<file path="src/rtl/cond_exec_stage_pkg.sv">
// Shared constants and types for the conditional-execute stage:
// condition codes, NZCV bit positions and the D->E control bundle.
package cond_exec_stage_pkg;

    localparam logic [3:0] COND_EQ = 4'b0000;
    localparam logic [3:0] COND_NE = 4'b0001;
    localparam logic [3:0] COND_CS = 4'b0010;
    localparam logic [3:0] COND_CC = 4'b0011;
    localparam logic [3:0] COND_MI = 4'b0100;
    localparam logic [3:0] COND_PL = 4'b0101;
    localparam logic [3:0] COND_VS = 4'b0110;
    localparam logic [3:0] COND_VC = 4'b0111;
    localparam logic [3:0] COND_HI = 4'b1000;
    localparam logic [3:0] COND_LS = 4'b1001;
    localparam logic [3:0] COND_GE = 4'b1010;
    localparam logic [3:0] COND_LT = 4'b1011;
    localparam logic [3:0] COND_GT = 4'b1100;
    localparam logic [3:0] COND_LE = 4'b1101;
    localparam logic [3:0] COND_AL = 4'b1110;
    localparam logic [3:0] COND_NV = 4'b1111;

    localparam int FLAG_N = 3;
    localparam int FLAG_Z = 2;
    localparam int FLAG_C = 1;
    localparam int FLAG_V = 0;

    typedef struct packed {
        logic       pcsrc;
        logic       regwrite;
        logic       memtoreg;
        logic       memwrite;
        logic       branch;
        logic       alusrc;
        logic [1:0] alucontrol;
        logic [1:0] flagwrite;
        logic [3:0] cond;
    } ctrl_t;

    // A bubble carries no side effects and an always-true condition.
    localparam ctrl_t CTRL_BUBBLE = '{
        pcsrc: 1'b0, regwrite: 1'b0, memtoreg: 1'b0, memwrite: 1'b0,
        branch: 1'b0, alusrc: 1'b0, alucontrol: 2'b00, flagwrite: 2'b00,
        cond: COND_AL
    };

endpackage

</file>
<file path="src/rtl/cond_exec_stage_cond_check.sv">
// Combinational condition evaluator: decides whether an instruction with
// condition field Cond executes given the architectural NZCV flags.
module cond_check
    import cond_exec_stage_pkg::*;
(
    input  logic [3:0] Cond,
    input  logic [3:0] Flags,
    output logic       CondEx
);

    logic n, z, c, v, ge;

    assign n  = Flags[FLAG_N];
    assign z  = Flags[FLAG_Z];
    assign c  = Flags[FLAG_C];
    assign v  = Flags[FLAG_V];
    assign ge = (n == v);

    always_comb begin
        CondEx = 1'b0;
        case (Cond)
            COND_EQ: CondEx = z;
            COND_NE: CondEx = ~z;
            COND_CS: CondEx = c;
            COND_CC: CondEx = ~c;
            COND_MI: CondEx = n;
            COND_PL: CondEx = ~n;
            COND_VS: CondEx = v;
            COND_VC: CondEx = ~v;
            COND_HI: CondEx = c & ~z;
            COND_LS: CondEx = ~c | z;
            COND_GE: CondEx = ge;
            COND_LT: CondEx = ~ge;
            COND_GT: CondEx = ~z & ge;
            COND_LE: CondEx = z | ~ge;
            COND_AL: CondEx = 1'b1;
            default: CondEx = 1'b0;
        endcase
    end

endmodule

</file>
<file path="src/rtl/cond_exec_stage.sv">
// Execute-stage control: D->E pipeline register, NZCV flag register and
// condition gating of the side-effecting controls.
module cond_exec_stage
    import cond_exec_stage_pkg::*;
#(
    parameter logic [3:0] FLAGS_RST = 4'b0000
) (
    input  logic       clk,
    input  logic       reset,
    input  logic       StallE,
    input  logic       FlushE,
    input  logic       PCSrcD,
    input  logic       RegWriteD,
    input  logic       MemtoRegD,
    input  logic       MemWriteD,
    input  logic       BranchD,
    input  logic       ALUSrcD,
    input  logic [1:0] ALUControlD,
    input  logic [1:0] FlagWriteD,
    input  logic [3:0] CondD,
    input  logic [3:0] ALUFlags,
    output logic       PCSrcEC,
    output logic       RegWriteEC,
    output logic       MemWriteEC,
    output logic       BranchTakenE,
    output logic       MemtoRegE,
    output logic       ALUSrcE,
    output logic [1:0] ALUControlE,
    output logic       CondExE,
    output logic [3:0] FlagsE
);

    ctrl_t      ctrl_q, ctrl_d;
    logic [3:0] flags_q, flags_d;
    logic       wr_nz, wr_cv;

    always_ff @(posedge clk or negedge reset) begin
        if (!reset) begin
            ctrl_q  <= CTRL_BUBBLE;
            flags_q <= FLAGS_RST;
        end else begin
            ctrl_q  <= ctrl_d;
            flags_q <= flags_d;
        end
    end

    // Flush takes priority over stall so a bubble always enters E.
    always_comb begin
        ctrl_d = ctrl_q;
        if (FlushE) begin
            ctrl_d = CTRL_BUBBLE;
        end else if (!StallE) begin
            ctrl_d = '{
                pcsrc: PCSrcD, regwrite: RegWriteD, memtoreg: MemtoRegD,
                memwrite: MemWriteD, branch: BranchD, alusrc: ALUSrcD,
                alucontrol: ALUControlD, flagwrite: FlagWriteD, cond: CondD
            };
        end
    end

    cond_check u_cond_check (
        .Cond   (ctrl_q.cond),
        .Flags  (flags_q),
        .CondEx (CondExE)
    );

    // A stalled E instruction is re-presented next cycle, so it only
    // writes flags on the edge where it actually leaves E.
    assign wr_nz = ctrl_q.flagwrite[1] & CondExE & ~StallE;
    assign wr_cv = ctrl_q.flagwrite[0] & CondExE & ~StallE;

    always_comb begin
        flags_d = flags_q;
        if (wr_nz) begin
            flags_d[FLAG_N] = ALUFlags[FLAG_N];
            flags_d[FLAG_Z] = ALUFlags[FLAG_Z];
        end
        if (wr_cv) begin
            flags_d[FLAG_C] = ALUFlags[FLAG_C];
            flags_d[FLAG_V] = ALUFlags[FLAG_V];
        end
    end

    assign PCSrcEC      = ctrl_q.pcsrc    & CondExE;
    assign RegWriteEC   = ctrl_q.regwrite & CondExE;
    assign MemWriteEC   = ctrl_q.memwrite & CondExE;
    assign BranchTakenE = ctrl_q.branch   & CondExE;
    assign MemtoRegE    = ctrl_q.memtoreg;
    assign ALUSrcE      = ctrl_q.alusrc;
    assign ALUControlE  = ctrl_q.alucontrol;
    assign FlagsE       = flags_q;

endmodule

</file>
<file path="config.mk">
export PLATFORM = asap7
export DESIGN_NAME = cond_exec_stage
export DESIGN_NICKNAME = d
export VERILOG_FILES = /design/src/rtl/cond_exec_stage_pkg.sv /design/src/rtl/cond_exec_stage_cond_check.sv /design/src/rtl/cond_exec_stage.sv
export SDC_FILE = /design/constraint.sdc
export NUM_CORES = 1
export LEC_CHECK = 0
export ABC_CLOCK_PERIOD_IN_PS = 680
export BUFFER_PORTS_ARGS = -buffer_cell BUFx2_ASAP7_75t_R
export CORE_ASPECT_RATIO = 1.2
export CORE_MARGIN = 1
export CORE_UTILIZATION = 45
export CORNER = WC
export CTS_BUF_LIST = BUFx8_ASAP7_75t_R BUFx16f_ASAP7_75t_R
export DETAILED_ROUTE_END_ITERATION = 16
export GPL_TIMING_DRIVEN = 0
export PLACE_DENSITY = 0.75
export SLEW_MARGIN = 0
export SYNTH_ARGS = -nofsm -noshare
export SYNTH_HDL_FRONTEND = slang
export SYNTH_SLANG_ARGS = --single-unit
</file>
<file path="constraint.sdc">
# times in ps, capacitances in fF
create_clock -name clk -period 680 [get_ports clk]
set_input_delay 136 -clock clk [delete_from_list [all_inputs] [get_ports clk]]
set_output_delay 136 -clock clk [all_outputs]
set_load 0.5 [all_outputs]
</file>
# Word level (Yosys, flattened, before mapping)
# Index checks and enable logic that the tools add are counted.
# totals
inputBits	22
register_bits	18
elab_cells	49
output_inout_bits	13
# classes
n_mux	3
n_eq_ne	16
bitwise	18
n_reduce_logical	1
# op_table
cell	n
== test 4 bit, second input constant	7
two-way mux 14 bit	2
== test 4 x 3 -> 1 bit, second input constant	4
case mux 1 bit (15 select lines)	1
AND 1 bit	10
== test 4 x 2 -> 1 bit, second input constant	2
NOT 1 bit	6
== test 4 x 1 -> 1 bit, second input constant	1
logical NOT 4 bit	1
inequality test 2 x 1 -> 1 bit, second input constant	1
OR 1 bit	2
== test 1 bit	1

# Longest topological paths before layout
# depth
depth_word	6
depth_mapped	8
ltp_nobuf	6

# By module
# From an unflattened synthesis, not the netlist that was laid out.
# hier_totals
hier_cells	131
area_unflattened_um2	16.825
# modules_own_cells
mod	seq_area_each_um2	area_each_um2	cells_each	instances
cond_exec_stage	6.823	13.880	102	1
cond_check	0.000	2.945	29	1

# Worst setup path after synthesis
# No wires, ideal clock.
# synth_path
path_kind	register -> output
from	register flags_q[3], in the netlist FlagsE[3]
to	output port BranchTakenE
stages_incl_launch_ff	7
arrival_ps	391.6
n_path_buf	1
required_ps	544.0
path_slack_ps	152.4
cell_sequence	DFFASRHQNx1 -> XOR2x2 -> OR4x1 -> AND4x1 -> OR5x1 -> BUFx6f -> AND2x2
# synth_between
elab_chain_cells	5
elab_cells_between_ends	7
cone_classes	eq/ne (1); mux (1); bitwise (5)
# synth_rtl
element	line	text
from (decl)	cond_exec_stage.sv:34	logic [3:0] flags_q, flags_d;
from (signal assigned)	cond_exec_stage.sv:43	flags_q <= flags_d;
== test 1 bit	cond_exec_stage_cond_check.sv:17	assign ge = (n == v);
NOT 1 bit	cond_exec_stage_cond_check.sv:33, cond_exec_stage_cond_check.sv:35	
OR 1 bit	cond_exec_stage_cond_check.sv:35	COND_LE: CondEx = z | ~ge;
case mux 1 bit (15 select lines) (*)	cond_exec_stage_cond_check.sv:21	case (Cond)
named net CondExE	cond_exec_stage.sv:29	output logic CondExE,
AND 1 bit (*)	cond_exec_stage.sv:87	assign BranchTakenE = ctrl_q.branch & CondExE;
to (decl)	cond_exec_stage.sv:25	output logic BranchTakenE,
# The timed path passes the listed nets; every way through them passes the cells marked *.

# Worst setup path in the final report
# layout_path
from	register flags_q[3], in the netlist FlagsE[3]
to	output port PCSrcEC
# layout_between
elab_chain_cells	5
elab_cells_between_ends	7
cone_classes	eq/ne (1); mux (1); bitwise (5)
# layout_rtl
element	line	text
== test 1 bit	cond_exec_stage_cond_check.sv:17	
NOT 1 bit	cond_exec_stage_cond_check.sv:33, cond_exec_stage_cond_check.sv:35	
OR 1 bit	cond_exec_stage_cond_check.sv:35	
case mux 1 bit (15 select lines) (*)	cond_exec_stage_cond_check.sv:21	
AND 1 bit (*)	cond_exec_stage.sv:84	assign PCSrcEC = ctrl_q.pcsrc & CondExE;
to (decl)	cond_exec_stage.sv:22	output logic PCSrcEC,
# Every way passes the cells marked *; elsewhere a longest branch is shown, timed or not.

==> results.py <==
metrics = {
    "outcome": {
        "status": "finished, final reports clean",
    },
    "final_layout": {
        "final_common_cell": "BUFx2",
        "antenna_cells": 0,
        "mostFrequentLayoutCells": "39 x BUFx2, 22 x AND2x2, 18 x DFFASRHQNx1, 18 x TIEHIx1, 17 x INVx1",
        "final_util": 0.607,
        "n_fill_cell": 200,
        "nNetsFinal": 204,
        "multi_input_area_um2": 7.73,
        "syn_to_final_growth_pct": 30.6,
        "regArea_um2": 6.82,
        "drive_gt1_frac": 0.494,
    },
    "global_route": {
        "grt_max_degree": 19,
        "overflow": 0,
        "grt_pass1_wl_um": 526,
        "track_usage": 0.0623,
        "grt_pass1_vias": 1264,
    },
    "logic_synthesis": {
        "synth_cell_type_count": 25,
        "synth.ff_latch_count": 18,
        "synth_warnings": 1,
        "synth.avg_cell_area_um2": 0.131,
        "synth_area_um2": 16.6,
        "yosysSeqAreaShare": 0.411,
        "netlist_instances": 127,
    },
    "drt": {
        "via_per_inst": 5.22,
        "antenna_left": 0,
        "vias": 1191,
        "totalWireLength_um": 308,
        "wl_per_cell_um": 1.35,
        "drtPass1Iterations": 2,
        "drt_iter0_markers": 20,
        "drcViolationCount": 0,
    },
    "setup_path": {
        "ff2ff_setup_slack_ps": 208,
        "startpoint_type": "flip-flop",
        "worstSetupStartpoint": "FlagsE[3]",
        "r2r_cells": 7,
        "timing.rr.start": "FlagsE[3]",
        "cp-end-kind": "primary output",
        "r2r_end": "FlagsE[1]",
        "arrival_ps": 508,
        "worstSetupEndpoint": "PCSrcEC",
        "path_max_fanout": 10,
        "path_class": "flip-flop to primary output",
        "required_ps": 544,
    },
    "timing": {
        "setup_ws_ps": 36.1,
        "hold_violations": 0,
        "final_max_slew_viol_count": 0,
        "slew_headroom": 0.589,
        "skew_ps": 1.56,
        "final.setup.tns_ps": 0,
        "worst_pin_slew_ps": 132,
        "finalCritPeriodShare": 0.947,
        "fmax_ghz": 1.55,
        "holdWs_ps": 89.2,
        "fin_crit_ps": 644,
        "rsz0062_at_grt": "false",
        "finalSetupViolCount": 0,
    },
    "power_and_ir_drop": {
        "pwr-share-seq": 0.361,
        "intPower_uw": 46.1,
        "clkPwrFrac": 0.291,
        "leakage_nw": 236,
        "p_sw_frac": 0.302,
        "switchingPower_uw": 20.1,
        "power_frac_comb": 0.348,
        "power_density_mw_per_mm2": 3060,
        "ir_drop_mv": 1.52,
    },
    "flow_run": {
        "cap_violations": 0,
    },
    "die": {
        "die-height_um": 8.65,
        "fp.dieW_um": 7.54,
        "core_um2": 35.7,
        "rows": 24,
        "die-area_um2": 65.3,
        "start_util": 0.465,
        "ios": 35,
    },
    "cts": {
        "holdBufCountCts": 0,
        "cts_buffers": 3,
        "cts_tree": "built",
        "root_buffer": "BUFx8",
        "cts_resized": 0,
        "cts.path.max_buffers": 2,
        "cts_max_level": 1,
        "clk_latency_ps": 62,
        "cts_sinks": 18,
        "postCtsSetupBuffers": 0,
        "path_clk_slew_ps": 20,
    },
    "placement": {
        "gp_congestion": 0.502,
        "preCtsSetupSlack_ps": 105,
        "io_buffers": 33,
        "hpwl_um": 251,
    },
    "hold_path": {
        "hold_path.class": "input port to async pin",
    },
}
state kept, by name (all words and copies together) (netlist names):
name and cells:
MemtoRegE 1, ALUSrcE 1, FlagsE 4, ctrl_q 10, ALUControlE 2
logic make-up (layout without fill, tap and decap cells):
| logic type | Yosys count | in the layout | share of synthesized area |
|---|---|---|---|
| other | 1 | 18 | 0.00264 |
| buffers and inverters | 29 | 65 | 0.120 |
| and+or+nand+nor | 53 | 53 | 0.293 |
| xor gates and xnor gates | 1 | 1 | 0.00967 |
| AOI/OAI and AO/OA | 25 | 25 | 0.163 |
| DFF | 18 | 18 | 0.411 |
worst min path at each step:
stage                     depth (start not counted)    endpoint  startpoint
after floorplan                                   0   ctrl_q[1]       reset
after global placement                            2   FlagsE[0]   FlagsE[0]
after detailed placement                          2   FlagsE[0]   FlagsE[0]
after CTS                                         1  ctrl_q[10]       reset
after global routing                              1  ctrl_q[10]       reset
final                                             1  ctrl_q[10]       reset
metal layers:
metal	GRT usage	part of all wire	wire, um
M6	0	0	0
M2	0.115	0.33	101
M4	0.0239	0.084	26
M7	0	0	0
M3	0.128	0.51	156
M5	0.0365	0.078	24
power groups by stage:
stage	registers (mW)	clock network [mW]	logic, mW
global placement	0.0243	0	0.0228
CTS	0.0240	0.0194	0.0233
global route	0.0241	0.0203	0.0244
floorplan	0.0241	0	0.0167
detailed placement	0.0244	0	0.0232
finish	0.0240	0.0193	0.0231
cells in the mapped netlist, drive strengths merged:
cell type | count | area share
AND2 | 22 | 0.12
AND3 | 7 | 0.037
AND4 | 5 | 0.034
AO21 | 18 | 0.098
AOI211 | 1 | 0.011
BUF | 11 | 0.072
DFFASRHQN | 18 | 0.41
INV | 18 | 0.048
NAND2 | 8 | 0.046
NOR2 | 5 | 0.026
OA21 | 1 | 0.0062
OA211 | 2 | 0.014
OA31 | 2 | 0.026
OAI21 | 1 | 0.0070
OR2 | 4 | 0.021
OR4 | 1 | 0.0062
OR5 | 1 | 0.0070
TIEHI | 1 | 0.0026
XOR2 | 1 | 0.0097
stage by stage:
step	std cells	cell area, um2	total power [mW]
after floorplan	144	17.3	0.0408
after global placement	225	21.1	0.0471
after detailed placement	225	21.1	0.0476
after CTS	228	21.7	0.0667
after global routing	228	21.7	0.0689
final	228	21.7	0.0664
layout make-up:
type	instances	area share
multi-input combinational	79	0.357
sequential	18	0.315
timing repair buffer	33	0.111
tap	48	0.0646
buffer	11	0.0552
inverter	18	0.0370
tie	18	0.0363
clock buffer	3	0.0242
worst max-delay path: stages, from the launching register on:
cell         delay, ps
DFFASRHQNx1        113
XOR2x2              56
OR4x1               68
AND4x1              32
OR5x1               75
BUFx6f              40
AND2x2              31
BUFx2               28
Power figures use the tool's default switching activity.
